===== config.mk =====
export PLATFORM = asap7
export DESIGN_NAME = multiphase_clockgen
export DESIGN_NICKNAME = d
export VERILOG_FILES = /design/src/rtl/clockgen_pkg.sv /design/src/rtl/multiphase_clockgen.sv
export SDC_FILE = /design/constraint.sdc
export NUM_CORES = 1
export LEC_CHECK = 0
export ABC_AREA = 1
export BUFFER_PORTS_ARGS = -buffer_cell BUFx2_ASAP7_75t_R
export CORE_ASPECT_RATIO = 0.75
export CORE_MARGIN = 1
export CORE_UTILIZATION = 50
export CORNER = BC
export CTS_BUF_LIST = BUFx16f_ASAP7_75t_R
export CTS_CLUSTER_SIZE = 16
export DETAILED_ROUTE_END_ITERATION = 8
export GPL_TIMING_DRIVEN = 0
export MAX_ROUTING_LAYER = M5
export PLACE_DENSITY = 0.81
export REMOVE_ABC_BUFFERS = 1
export SYNTH_ARGS = -nofsm -noshare
export SYNTH_HDL_FRONTEND = slang
export SYNTH_SLANG_ARGS = --single-unit

===== constraint.sdc =====
# times in ps, capacitances in fF
create_clock -name clk12 -period 270 [get_ports clk12]
set_input_delay 81 -clock clk12 [delete_from_list [all_inputs] [get_ports clk12]]
set_output_delay 81 -clock clk12 [all_outputs]
set_load 5 [all_outputs]

===== src/rtl/clockgen_pkg.sv =====
// Shared definitions for the multi-phase clock-enable generator:
// FSM state encoding and a constant-width helper.
package clockgen_pkg;

    localparam logic [1:0] ST_IDLE   = 2'd0;
    localparam logic [1:0] ST_ACTIVE = 2'd1;
    localparam logic [1:0] ST_DEAD   = 2'd2;
    localparam logic [1:0] ST_HOLD   = 2'd3;

    typedef enum logic [1:0] {
        IDLE   = ST_IDLE,
        ACTIVE = ST_ACTIVE,
        DEAD   = ST_DEAD,
        HOLD   = ST_HOLD
    } state_e;

    function automatic int clog2(input int value);
        int result;
        result = 0;
        for (int r = 0; r < 31; r++) begin
            if ((1 << r) < value) begin
                result = r + 1;
            end
        end
        return result;
    endfunction

endpackage


===== src/rtl/multiphase_clockgen.sv =====
// Non-overlapping NPHASE clock-enable generator with programmable phase width,
// optional dead time, slot-boundary wait-state hold and run enable.
//
// state  | meaning
// IDLE   | stopped, phi = 0, div_q tracks div
// ACTIVE | phi[phi_idx] high for div_q+1 clocks
// DEAD   | GAP dead clocks after the active window, phi = 0
// HOLD   | wait state, phi = 0, phi_idx already names the next phase
module multiphase_clockgen
    import clockgen_pkg::*;
#(
    parameter int NPHASE = 4,
    parameter int DIVW   = 4,
    parameter int GAP    = 0,
    localparam int IW    = (clog2(NPHASE) > 0) ? clog2(NPHASE) : 1
) (
    input  logic              clk12,
    input  logic              reset,
    input  logic              en,
    input  logic              hold,
    input  logic [DIVW-1:0]   div,
    output logic [NPHASE-1:0] phi,
    output logic [IW-1:0]     phi_idx,
    output logic              cycle_start,
    output logic              phase_start,
    output logic              holding
);

    localparam int GW = clog2(GAP + 1);
    localparam int CW = (DIVW > GW) ? DIVW : GW;
    localparam logic [IW-1:0] LAST_IDX = IW'(NPHASE - 1);
    localparam logic [CW-1:0] GAP_TC   = CW'((GAP > 0) ? GAP - 1 : 0);

    state_e            state_q, state_d;
    logic [CW-1:0]     cnt_q, cnt_d;
    logic [IW-1:0]     idx_q, idx_d;
    logic [DIVW-1:0]   div_q, div_d;
    logic [NPHASE-1:0] phi_q, phi_d;
    logic              cycle_start_q, cycle_start_d;
    logic              phase_start_q, phase_start_d;
    logic              holding_q, holding_d;

    logic [IW-1:0]     idx_next;
    logic              boundary;
    logic              launch;
    logic [IW-1:0]     launch_idx;

    function automatic logic [NPHASE-1:0] onehot(input logic [IW-1:0] i);
        return NPHASE'(1) << i;
    endfunction

    always_comb begin
        state_d       = state_q;
        cnt_d         = cnt_q;
        idx_d         = idx_q;
        div_d         = div_q;
        phi_d         = '0;
        cycle_start_d = 1'b0;
        phase_start_d = 1'b0;
        holding_d     = 1'b0;
        boundary      = 1'b0;
        launch        = 1'b0;
        launch_idx    = idx_q;
        idx_next      = (idx_q == LAST_IDX) ? '0 : idx_q + 1'b1;

        case (state_q)
            IDLE: begin
                div_d = div;
                if (en) begin
                    launch     = 1'b1;
                    launch_idx = '0;
                end
            end
            ACTIVE: begin
                if (cnt_q == CW'(div_q)) begin
                    if (GAP == 0) begin
                        boundary = 1'b1;
                    end else begin
                        state_d = DEAD;
                        cnt_d   = '0;
                    end
                end else begin
                    cnt_d = cnt_q + 1'b1;
                    phi_d = onehot(idx_q);
                end
            end
            DEAD: begin
                if (cnt_q == GAP_TC) begin
                    boundary = 1'b1;
                end else begin
                    cnt_d = cnt_q + 1'b1;
                end
            end
            HOLD: begin
                if (hold) begin
                    holding_d = 1'b1;
                end else begin
                    launch = 1'b1;
                end
            end
            default: state_d = IDLE;
        endcase

        // hold only matters on the last clock of a slot
        if (boundary) begin
            idx_d = idx_next;
            cnt_d = '0;
            if (hold) begin
                state_d   = HOLD;
                holding_d = 1'b1;
            end else begin
                launch     = 1'b1;
                launch_idx = idx_next;
            end
        end

        if (launch) begin
            state_d       = ACTIVE;
            idx_d         = launch_idx;
            cnt_d         = '0;
            phi_d         = onehot(launch_idx);
            phase_start_d = 1'b1;
            if (launch_idx == '0) begin
                cycle_start_d = 1'b1;
                div_d         = div;
            end
        end

        if (!en) begin
            state_d       = IDLE;
            cnt_d         = '0;
            idx_d         = '0;
            phi_d         = '0;
            cycle_start_d = 1'b0;
            phase_start_d = 1'b0;
            holding_d     = 1'b0;
        end
    end

    always_ff @(posedge clk12) begin
        if (reset) begin
            state_q       <= IDLE;
            cnt_q         <= '0;
            idx_q         <= '0;
            div_q         <= div;
            phi_q         <= '0;
            cycle_start_q <= 1'b0;
            phase_start_q <= 1'b0;
            holding_q     <= 1'b0;
        end else begin
            state_q       <= state_d;
            cnt_q         <= cnt_d;
            idx_q         <= idx_d;
            div_q         <= div_d;
            phi_q         <= phi_d;
            cycle_start_q <= cycle_start_d;
            phase_start_q <= phase_start_d;
            holding_q     <= holding_d;
        end
    end

    assign phi         = phi_q;
    assign phi_idx     = idx_q;
    assign cycle_start = cycle_start_q;
    assign phase_start = phase_start_q;
    assign holding     = holding_q;

endmodule


Word level (Yosys, flattened, before mapping) --
Cells that the tools add are included.
Storage, ports and cells: logic and storage cells 69, bits in read-only memories 0, bits in writable memories 0, output and inout port bits 9, latch bits 0, bits of input ports 8, memories 0, bits in registers 19
Operators by class: multipliers 0, divide/modulo/power cells 0, shift-type cells 2, equal/unequal tests 7, bitwise logic cells 2, magnitude comparators 0, reductions and logical operators 13, mux-type cells 34, $add $sub $neg 2
Operators by type and width (number):
- 2-to-1 mux 4 bit | 9
- 2-to-1 mux 1 bit | 15
- 2-to-1 mux 2 bit | 7
- case mux 4 bit (2 select lines) | 1
- left shift 1 x 2 -> 4 bit (first input constant) | 2
- equality test 2 bit (second input constant) | 3
- nonzero test 2 bit | 3
- OR reduction 3 bit | 2
- adder 4 x 1 -> 4 bit (second input constant) | 1
- equality test 4 bit | 1
- logical NOT 2 bit | 2
- logical NOT 4 bit | 1
- != test 2 bit (second input constant) | 2
- case mux 1 bit (2 select lines) | 2
- AND reduction 2 bit | 2
- OR reduction 4 bit | 1
- AND reduction 3 bit | 1
- adder 2 x 1 -> 2 bit (second input constant) | 1
- equality test 2 x 1 -> 1 bit (second input constant) | 1
- inverter 1 bit | 2
- OR reduction 2 bit | 1

Longest topological paths before layout --
Gate-level depths: netlist of the first run.
depth in word-level cells 8, mapped depth 11, depth with buffers taken out 11

Worst setup path after synthesis of the first run --
OpenSTA, ideal clock, no wires.
path type input-to-reg, start input en, end register div_q[0], required time 254.6 ps, setup time 15.4 ps, buffers on the path 0, cell stages on the path 9, arrival 210.7 ps, path slack 43.9 ps, cell sequence AND3x1 NOR2x1 INVx1 NOR2x2 NOR2x2 NAND2x1 OAI21x1 NOR2x1 NOR2x1
On the way: word-level cells in the longest chain between the ends 8, elaborated cells on any way between the ends 12
RTL lines:
- start: declaration | RTL line multiphase_clockgen.sv:19 | input logic en,
- 2-to-1 mux 2 bit | RTL line multiphase_clockgen.sv:69 | if (en) begin
- 2-to-1 mux 2 bit | RTL line multiphase_clockgen.sv:66 | case (state_q)
- 2-to-1 mux 2 bit | RTL line multiphase_clockgen.sv:108 | if (hold) begin
- 2-to-1 mux 2 bit | RTL line multiphase_clockgen.sv:105 | if (boundary) begin
- logical NOT 2 bit | RTL line multiphase_clockgen.sv:123 | if (launch_idx == '0) begin
- 2-to-1 mux 4 bit | RTL line multiphase_clockgen.sv:123
- 2-to-1 mux 4 bit (*) | RTL line multiphase_clockgen.sv:117 | if (launch) begin
- 2-to-1 mux 4 bit (*) | RTL line multiphase_clockgen.sv:141 | if (reset) begin
- end signal: assignment | RTL line multiphase_clockgen.sv:145 | div_q <= div;
- end signal: assignment | RTL line multiphase_clockgen.sv:154 | div_q <= div_d;
- end: declaration | RTL line multiphase_clockgen.sv:37 | logic [DIVW-1:0] div_q, div_d;
Every way passes the cells marked *; elsewhere a longest branch is shown, timed or not. A chain may end at the register's enable or synchronous reset.

Final worst setup path of the first run --
start register cnt_q[0], end register div_q[2]
On the way: word-level cells in the longest chain between the ends 8, elaborated cells on any way between the ends 11
RTL lines:
- start: declaration | RTL line multiphase_clockgen.sv:35 | logic [CW-1:0] cnt_q, cnt_d;
- start signal: assignment | RTL line multiphase_clockgen.sv:152 | cnt_q <= cnt_d;
- equality test 4 bit / logical NOT 4 bit (equally long branches) | RTL line multiphase_clockgen.sv:75, multiphase_clockgen.sv:88
- 2-to-1 mux 1 bit (on tied branches) | RTL line multiphase_clockgen.sv:75, multiphase_clockgen.sv:88
- case mux 1 bit (2 select lines) (*) | RTL line multiphase_clockgen.sv:66
- 2-to-1 mux 2 bit | RTL line multiphase_clockgen.sv:105
- logical NOT 2 bit | RTL line multiphase_clockgen.sv:123
- 2-to-1 mux 4 bit | RTL line multiphase_clockgen.sv:123
- 2-to-1 mux 4 bit (*) | RTL line multiphase_clockgen.sv:117
- 2-to-1 mux 4 bit (*) | RTL line multiphase_clockgen.sv:141
Marked as above.

==> flow_summary.ini, run 1 <==
[power_and_ir_drop]
p_leak_nw = 13.8
power_frac_seq = 0.339
p_int_mw = 0.261
total_power_mw = 0.337
p_sw_mw = 0.0764
p_comb_frac = 0.121
swShare = 0.227
power_frac_clock = 0.540
irDropWorstVdd_uv = 4910
powerDensity_mw_per_mm2 = 15400

[die]
fp-row-count = 19
initial_utilization = 0.524
core_region_area_um2 = 36.0
io-pin-count = 17
die_h_um = 7.32
die_area_um2 = 66.6
die_w_um = 9.10

[clock_tree]
cts_resized = 0
cts.htree.levels = 1
clockBufferDepth = 2
hold_buffers = 0
cts_made_buffers = 3
post_cts.repair.setup_buffers = 0
cts-root-buf = BUFx16f
tritoncts = done
worstSkewPairLatency_ps = 29
clkTransAtPathRegs_ps = 8
cts.sinks = 19

[grt]
grt_pass1_vias = 1184
grt_overflow = 0
grt_max_degree = 13
grt_pass1_wl_um = 516
track_usage = 0.0821

[sta]
slew_viol_final = 0
fmax_ghz = 4.32
tightest_slew_ps = 71.2
clock_skew_ps = 1.87
grt_setup_unrepaired = no
maxSlewHeadroom = 0.778
holdWs_ps = 47.9
setup_tns_ps = 0
layout_min_cycle_time_ps = 231
finalSetupViolations = 0
hold_violations = 0
fin_crit_sh = 0.857

[worst_setup_path]
critPathSlowestCell = DFFHQNx1
r2r-end = div_q[2]
reg2reg_slack_ps = 39
worst_setup_path_end_kind = flip-flop
critical_path_arrival_ps = 252
crit-reg2reg-launch = cnt_q[0]
path_cells = XNOR2x1, NAND2x1, NOR2x1, AOI21x1, NAND2x1, NAND2x2, INVx2, OAI21x1, NOR2x1, NOR2x1
required_ps = 291
crit_top_cell = NOR2x1
r2r.worst_path.cells = 10
start_kind = flip-flop
path_class = reg -> reg
path_delay_family = simple AND/OR/NAND/NOR gates
critical-path-max-stage-delay_ps = 60
cp_max_fo = 6
crit_buf_inv = 1

[logic_synthesis]
yosys_warnings = 1
syn_area_um2 = 18.9
synth_cells = 157
avgSynthCellArea_um2 = 0.120
post-synth-top-area-cell = DFFHQNx1
seq_area_frac_synth = 0.293
synth_top_area_share = 0.293
yosys-top-cells-area = DFFHQNx1, NOR2x1, AOI21x1
synthDistinctLibCells = 24
synth-seq-cells = 19

[finish]
fin_cells = 211
layout-drive-gt1-share = 0.266
areaGrowthSynthToFinish_pct = 16.1
final_nets = 182
diodes = 0
fin_util = 0.609

[worst_hold_path]
holdPathEnd = state_q[0]
hold_depth = 1
min_path_type = reg -> reg
hp-start = state_q[0]

[drt]
wl_m2_um = 130
drtAntennaViolNets = 0
wl_m3_um = 133
wl_um = 301
remaining_drc_errors = 0
dr_wl_m4_um = 29
vias = 1210
first_pass_iters = 3
drt_iter0_drc = 11
wire_per_inst_um = 1.43
avgViaCountPerCell = 5.73

[run]
drv_cap = 0

[placement]
port_buffers = 16
gp_congestion = 0.543
dpl.hpwl_um = 246
dp_cells = 207

[status]
outcome = complete, no violations
metal layers:
layer	track usage	vias to the layer above	part of all wire
M1	-	508	-
M2	0.154	635	0.43
M3	0.116	56	0.44
M4	0.0198	11	0.096
M5	0.0165	0	0.027
M6	-	0	0
M7	-	-	0
placed cells by master, fill, tap and decap left out, types with 5 or more instances in the layout:
cell / instances
DFFHQNx1: 19
BUFx2: 16
OAI21x1: 6
NAND2x1: 11
AND3x1: 10
AOI21x1: 14
NOR2x1: 24
INVx1: 27
AND2x2: 6
OA21x2: 5
worst reg2reg max path: stages, from the launching register on:
cell and delay (ps):
DFFHQNx1 60, XNOR2x1 27, NAND2x1 17, NOR2x1 16, AOI21x1 22, NAND2x1 15, NAND2x2 15, INVx2 9
OAI21x1 20, NOR2x1 14, NOR2x1 8
stage by stage:
stage / instance area, um^2 / worst slack, ps
after global routing: 21.9 / 28.6
after floorplan: 18.4 / 43.9
after global placement: 20.6 / 23.7
after CTS: 21.9 / 37.5
final: 21.9 / 38.7
after detailed placement: 20.6 / 20.2
synthesized netlist by cell type:
master / count
NAND2x2: 4
OAI21x1: 6
NOR2x1: 24
XOR2x1: 2
NAND2x1: 11
XNOR2x2: 2
AO21x1: 3
AND2x2: 6
XNOR2x1: 3
OR4x1: 2
INVx2: 2
OR3x1: 1
NOR2x2: 3
BUFx2: 1
DFFHQNx1: 19
AOI21x1: 14
OA21x2: 5
INVx1: 27
NOR3x1: 2
AND3x1: 10
XOR2x2: 4
AOI211x1: 1
BUFx6f: 3
NAND3x1: 2
registers in the layout (all words and copies together) (netlist names):
signal / count
holding: 1
phase_start: 1
state_q: 2
phi_idx: 2
phi: 4
cnt_q: 4
cycle_start: 1
div_q: 4
how the worst max path moves through the flow:
| stage | cells after the start | end | start | slack [ps] |
|---|---|---|---|---|
| floorplan | 9 | div_q[0] | en | 44 |
| detailed placement | 10 | div_q[3] | en | 20 |
| global route | 8 | div_q[1] | cnt_q[0] | 29 |
| CTS | 10 | div_q[3] | cnt_q[0] | 37 |
| global placement | 10 | div_q[3] | en | 24 |
| finish | 10 | div_q[2] | cnt_q[0] | 39 |
power groups by stage:
stage          sequential, mW  clock, mW  combinational [mW]
3_5_place_dp            0.117          0              0.0407
5_1_grt                 0.114      0.186              0.0426
3_3_place_gp            0.117          0              0.0401
2_1_floorplan           0.116          0              0.0338
6_report                0.114      0.182              0.0408
4_1_cts                 0.114      0.182              0.0409
cell type report:
| cell class | instances | area (um^2) |
|---|---|---|
| flip-flops and latches | 19 | 5.54 |
| clock buffers | 4 | 1.28 |
| fillers | 180 | 14.1 |
| well taps | 38 | 1.11 |
| multi-input cells | 105 | 11.5 |
| inverters | 29 | 1.30 |
| repair buffers | 16 | 1.17 |
cell families after synthesis:
logic type                count (synthesis)  share of synthesized area
and+or+nand+nor                          65                      0.340
xor gates and xnor gates                 11                     0.0973
buffers and inverters                    33                     0.0958
AOI/OAI and AO/OA                        29                      0.174
DFF                                      19                      0.293
No activity file was read; power rests on OpenSTA's default activity.
==> run 2, diff against run 1 <==
--- a/config.mk
+++ b/config.mk
@@ -7,7 +7,7 @@
 export LEC_CHECK = 0
 export ABC_AREA = 1
 export BUFFER_PORTS_ARGS = -buffer_cell BUFx2_ASAP7_75t_R
-export CORE_ASPECT_RATIO = 0.75
+export CORE_ASPECT_RATIO = 2
 export CORE_MARGIN = 1
 export CORE_UTILIZATION = 50
 export CORNER = BC
@@ -17,7 +17,6 @@
 export GPL_TIMING_DRIVEN = 0
 export MAX_ROUTING_LAYER = M5
 export PLACE_DENSITY = 0.81
-export REMOVE_ABC_BUFFERS = 1
 export SYNTH_ARGS = -nofsm -noshare
 export SYNTH_HDL_FRONTEND = slang
 export SYNTH_SLANG_ARGS = --single-unit
==> run 2 against run 1 <==
Compared with the run above:
- non-clock buffer count rose by 4
- global-route usage decreased by 0.26 points
- routed wire length is 4.0% higher
- register-to-register slack better by 2 ps
- highest routed layer unchanged
- sequential power about the same
- critical path depth unchanged
==> flow_summary.ini, run 2 (synthesis gave the netlist of run 1 again) <==
[clock_tree]
cts.htree.levels = 1
cts_made_buffers = 3
clkTransAtPathRegs_ps = 9
worstSkewPairLatency_ps = 28
clockBufferDepth = 2
tritoncts = done
post_cts.repair.setup_buffers = 0
cts-root-buf = BUFx16f
hold_buffers = 0
cts_resized = 0
cts.sinks = 19

[grt]
grt_overflow = 0
grt_busiest_layer = M3
track_usage = 0.0795
m3_usage = 0.160
m2_usage = 0.0954
grt_max_degree = 11
grt_pass1_wl_um = 523
globalRoutem4Util = 0.00974
grt_pass1_vias = 1264

[sta]
layout_min_cycle_time_ps = 229
tightest_slew_ps = 72.0
slew_viol_final = 0
setup_ws_ps = 40.6
holdWs_ps = 47.2
fmax_ghz = 4.36
fin_crit_sh = 0.850
finalSetupViolations = 0
clock_skew_ps = 1.38
grt_setup_unrepaired = no
setup_tns_ps = 0
hold_violations = 0
maxSlewHeadroom = 0.775

[die]
die_h_um = 10.7
io-pin-count = 17
die_w_um = 6.35
fp-row-count = 31
core_region_area_um2 = 35.7
die_area_um2 = 67.8
initial_utilization = 0.529

[worst_setup_path]
r2r-end = div_q[2]
critical_path_arrival_ps = 248
crit_start = cnt_q[2]
worst_setup_path_end_kind = flip-flop
crit_end = div_q[2]
cp_max_fo = 5
start_kind = flip-flop
crit-reg2reg-launch = cnt_q[2]
reg2reg_slack_ps = 41
path_class = reg -> reg
r2r.worst_path.cells = 10
required_ps = 288

[power_and_ir_drop]
powerDensity_mw_per_mm2 = 13200
p_int_mw = 0.229
power_frac_seq = 0.379
irDropWorstVdd_uv = 5680
p_leak_nw = 14.5
total_power_mw = 0.301
power_frac_clock = 0.483
p_sw_mw = 0.0722
p_comb_frac = 0.138
swShare = 0.240

[drt]
drt_iter0_drc = 15
drtAntennaViolNets = 0
vias = 1194
remaining_drc_errors = 0
first_pass_iters = 2
avgViaCountPerCell = 5.00
wire_per_inst_um = 1.31
wl_um = 313

[finish]
areaGrowthSynthToFinish_pct = 21.1
final_nets = 186
layout-drive-gt1-share = 0.277
mostFrequentLayoutCells = INVx1, NOR2x1, DFFHQNx1, BUFx2, AOI21x1
diodes = 0
fin_util = 0.640
final_common_cell = INVx1
nFillCells = 199

[logic_synthesis]
syn_nets = 165

[placement]
gp_congestion = 0.552
place_ws_ps = 19.8
port_buffers = 16
dpl.hpwl_um = 264

[worst_hold_path]
min_path_type = reg -> reg

[run]
drv_cap = 0

[status]
outcome = complete, no violations
[run 2: cell count changes in the layout (fill, tap and decap cells not counted)]
cell	delta
INVx1	+1
BUFx6f	+3
BUFx16f	-1
BUFx2	+1
[run 2: power by group through the flow]
| stage | registers [mW] | logic [mW] | clock network (mW) |
|---|---|---|---|
| finish | 0.114 | 0.0414 | 0.145 |
| global route | 0.114 | 0.0432 | 0.149 |
| CTS | 0.114 | 0.0416 | 0.145 |
| detailed placement | 0.116 | 0.0413 | 0 |
| global placement | 0.116 | 0.0409 | 0 |
| floorplan | 0.116 | 0.0344 | 0 |
[run 2: layout make-up]
type                       instances  area (um^2)  share of cell area
inverter                          29         1.30              0.0568
sequential                        19         5.54               0.242
buffer                             4        0.510              0.0223
multi-input combinational        105         11.5               0.504
tap                               62         1.81              0.0791
timing repair buffer              16         1.17              0.0510
clock inverter                     1       0.0437             0.00191
clock buffer                       3        0.962              0.0421
[run 2: how the worst min path moves through the flow]
stage | endpoint | depth (start not counted) | start
4_1_cts | state_q[0] | 1 | state_q[0]
3_5_place_dp | state_q[0] | 1 | state_q[0]
3_3_place_gp | state_q[0] | 1 | state_q[0]
5_1_grt | state_q[0] | 1 | state_q[0]
2_1_floorplan | state_q[0] | 1 | state_q[0]
6_report | state_q[0] | 1 | state_q[0]
[run 2: through the flow]
stage	std cells	area [um^2]
2_1_floorplan	157	18.9
3_5_place_dp	235	21.9
3_3_place_gp	235	21.9
6_report	239	22.9
4_1_cts	239	22.9
5_1_grt	239	22.9
[run 2: critical path, stage by stage (launching register included)]
cell and delay, ps:
DFFHQNx1 56, XNOR2x2 33, NAND2x2 10, NOR2x1 15
AOI21x1 21, NAND2x1 16, NAND2x2 15, INVx2 8
OAI21x1 20, NOR2x1 14, NOR2x1 8
[run 2: routing by layer]
layer / share of wire / routed length, um / vias up
M1: - / - / 518
M2: 0.30 / 94 / 630
M3: 0.63 / 196 / 29
M4: 0.022 / 7 / 17
M5: 0.045 / 14 / 0
M6: 0 / 0 / 0
M7: 0 / 0 / -
==> run 3, diff against run 2 <==
--- a/config.mk
+++ b/config.mk
@@ -5,7 +5,7 @@
 export SDC_FILE = /design/constraint.sdc
 export NUM_CORES = 1
 export LEC_CHECK = 0
-export ABC_AREA = 1
+export ABC_AREA = 0
 export BUFFER_PORTS_ARGS = -buffer_cell BUFx2_ASAP7_75t_R
 export CORE_ASPECT_RATIO = 2
 export CORE_MARGIN = 1
==> constraint.sdc (replaced) <==
# times in ps, capacitances in fF
create_clock -name clk12 -period 220 [get_ports clk12]
set_input_delay 66 -clock clk12 [delete_from_list [all_inputs] [get_ports clk12]]
set_output_delay 66 -clock clk12 [all_outputs]
set_load 5 [all_outputs]
==> run 3 against run 2 <==
Compared with the run above:
- clock skew hardly changed
- count of clock-buffer cells in the layout stayed put
- largest cell class unchanged
- worst hold slack better by 4.8 ps
==> flow_summary.ini, run 3 <==
[status]
outcome = complete, no violations

[logic_synthesis]
async_flop_share = 0
yosys-top-cells-area = DFFHQNx1, AND2x2, NAND2x1
synth_cells = 130
synth_top_area_share = 0.326
avgSynthCellArea_um2 = 0.131
synth-seq-cells = 19
seq_area_frac_synth = 0.326
syn_area_um2 = 17.0
yosysMostFrequentCell = DFFHQNx1
synthDistinctLibCells = 32
syn_nets = 138
post-synth-top-area-cell = DFFHQNx1
synth_ff_type = DFFHQNx1
ys_top_cells_by_count = DFFHQNx1, INVx1, AND2x2
yosys_warnings = 1

[finish]
diodes = 0
final_common_cell = DFFHQNx1
areaGrowthSynthToFinish_pct = 28.7
final_nets = 169
mostFrequentLayoutCells = DFFHQNx1, BUFx2, BUFx3, INVx1, AND2x2
fin_util = 0.666
layout-drive-gt1-share = 0.475

[drt]
wl_um = 296
first_pass_iters = 2
avgViaCountPerCell = 5.59
drtAntennaViolNets = 0
drt_iter0_drc = 14
remaining_drc_errors = 0
wire_per_inst_um = 1.35
vias = 1230

[worst_hold_path]
hp-start = div[1]
min_path_type = in -> reg
hold_depth = 2
holdPathEnd = div_q[1]

[sta]
clock_skew_ps = 1.37
fmax_ghz = 4.62
fin_crit_sh = 0.984
maxSlewHeadroom = 0.857
tightest_slew_ps = 45.7
slew_viol_final = 0
hold_violations = 0
setup_tns_ps = 0
finalSetupViolations = 0
layout_min_cycle_time_ps = 216

[clock_tree]
cts.sinks = 19
tritoncts = done
clkTransAtPathRegs_ps = 8
cts-root-buf = BUFx16f
worstSkewPairLatency_ps = 28
cts_made_buffers = 3
clockBufferDepth = 2
cts.htree.levels = 1

[grt]
grt_pass1_wl_um = 496
grt_overflow = 0
grt_max_degree = 12
track_usage = 0.0825
grt_pass1_vias = 1188

[worst_setup_path]
start_kind = flip-flop
worst_setup_path_end_kind = flip-flop
r2r-end = div_q[3]
cp_max_fo = 8
required_ps = 245
critical_path_arrival_ps = 241
crit-reg2reg-launch = cnt_q[3]
path_class = reg -> reg
reg2reg_slack_ps = 4
r2r.worst_path.cells = 8

[die]
io-pin-count = 17
fp-row-count = 30
initial_utilization = 0.517
die_h_um = 10.2
die_area_um2 = 62.6
die_w_um = 6.12
core_region_area_um2 = 32.8

[placement]
dpl.hpwl_um = 220
gp_congestion = 0.548
port_buffers = 16

[power_and_ir_drop]
irDropWorstVdd_uv = 7370
powerDensity_mw_per_mm2 = 17100
total_power_mw = 0.373
p_leak_nw = 14.8

[run]
drv_cap = 0
-- run 3: cell types whose count changed after synthesis, moves of 4 or more --
cell / delta
NAND2x2: -4
OA211x2: +5
AOI21x1: -9
AND2x2: +5
OAI21x1: -4
AO21x1: +4
AND3x1: -4
AO22x2: +4
INVx1: -14
OR3x1: +4
NOR2x1: -17
-- run 3: worst max-delay path by stage --
stage,endpoint,slack (ps),cells after the start,start
after global placement,div_q[3],-17,7,en
after detailed placement,div_q[0],-17,7,en
final,div_q[3],4,8,cnt_q[3]
after floorplan,div_q[0],3,7,cnt_q[0]
after global routing,div_q[3],-1,8,cnt_q[3]
after CTS,div_q[3],0.4,7,cnt_q[3]
-- run 3: report_power, final --
part	switching (mW)	internal, mW
sequential	0.00308	0.136
combinational	0.0290	0.0255
clock	0.0534	0.126
-- run 3: timing repair --
item	in CTS	in global routing
pin swaps	1	7
setup buffers	4	6
endpoints found under the setup margin	7	5
gates resized for setup	3	1
hold buffers	0	0
-- run 3: cell families (layout without fill, tap and decap cells) --
kind of cell | Yosys count | after routing | share of synthesized area
xor gates and xnor gates | 7 | 7 | 0.0687
and+or+nand+nor | 54 | 54 | 0.308
buffers and inverters | 18 | 48 | 0.0610
DFF | 19 | 19 | 0.326
AOI/OAI and AO/OA | 32 | 32 | 0.235
-- run 3: cell type report --
| cell class | instances | area (um^2) |
|---|---|---|
| fillers | 184 | 11.0 |
| plain buffers | 4 | 0.408 |
| clock inverters | 1 | 0.0583 |
| well taps | 60 | 1.75 |
| inverters | 14 | 0.642 |
| clock buffers | 3 | 0.962 |
| repair buffers | 26 | 2.04 |
| multi-input cells | 93 | 10.4 |
| flip-flops and latches | 19 | 5.57 |
-- run 3: critical path, cell delays in order, from the launching register on --
cell      delay (ps)
DFFHQNx1          42
XNOR2x2           28
AND4x1            13
BUFx6f            16
BUFx3             14
NAND2x1           12
NAND2x1           11
OR5x2             50
AO22x2            24
-- run 3: metrics by stage --
stage                     hold slack, ps  cell area [um^2]  std cells  setup slack, ps
after floorplan                     43.6              17.0        130             2.93
after global placement              45.4              19.9        206            -16.6
after detailed placement            45.4              19.9        206            -17.4
after CTS                           52.2              21.3        214            0.418
after global routing                51.7              21.8        220            -1.20
final                               52.0              21.8        220             3.58
-- run 3: metal layers --
| metal | share of wire | track usage | vias up | wire length (um) |
|---|---|---|---|---|
| M1 | - | - | 512 | - |
| M2 | 0.36 | 0.126 | 654 | 106 |
| M3 | 0.52 | 0.135 | 52 | 154 |
| M4 | 0.084 | 0.0191 | 12 | 25 |
| M5 | 0.030 | 0.0267 | 0 | 9 |
| M6 | 0 | - | 0 | 0 |
| M7 | 0 | - | - | 0 |
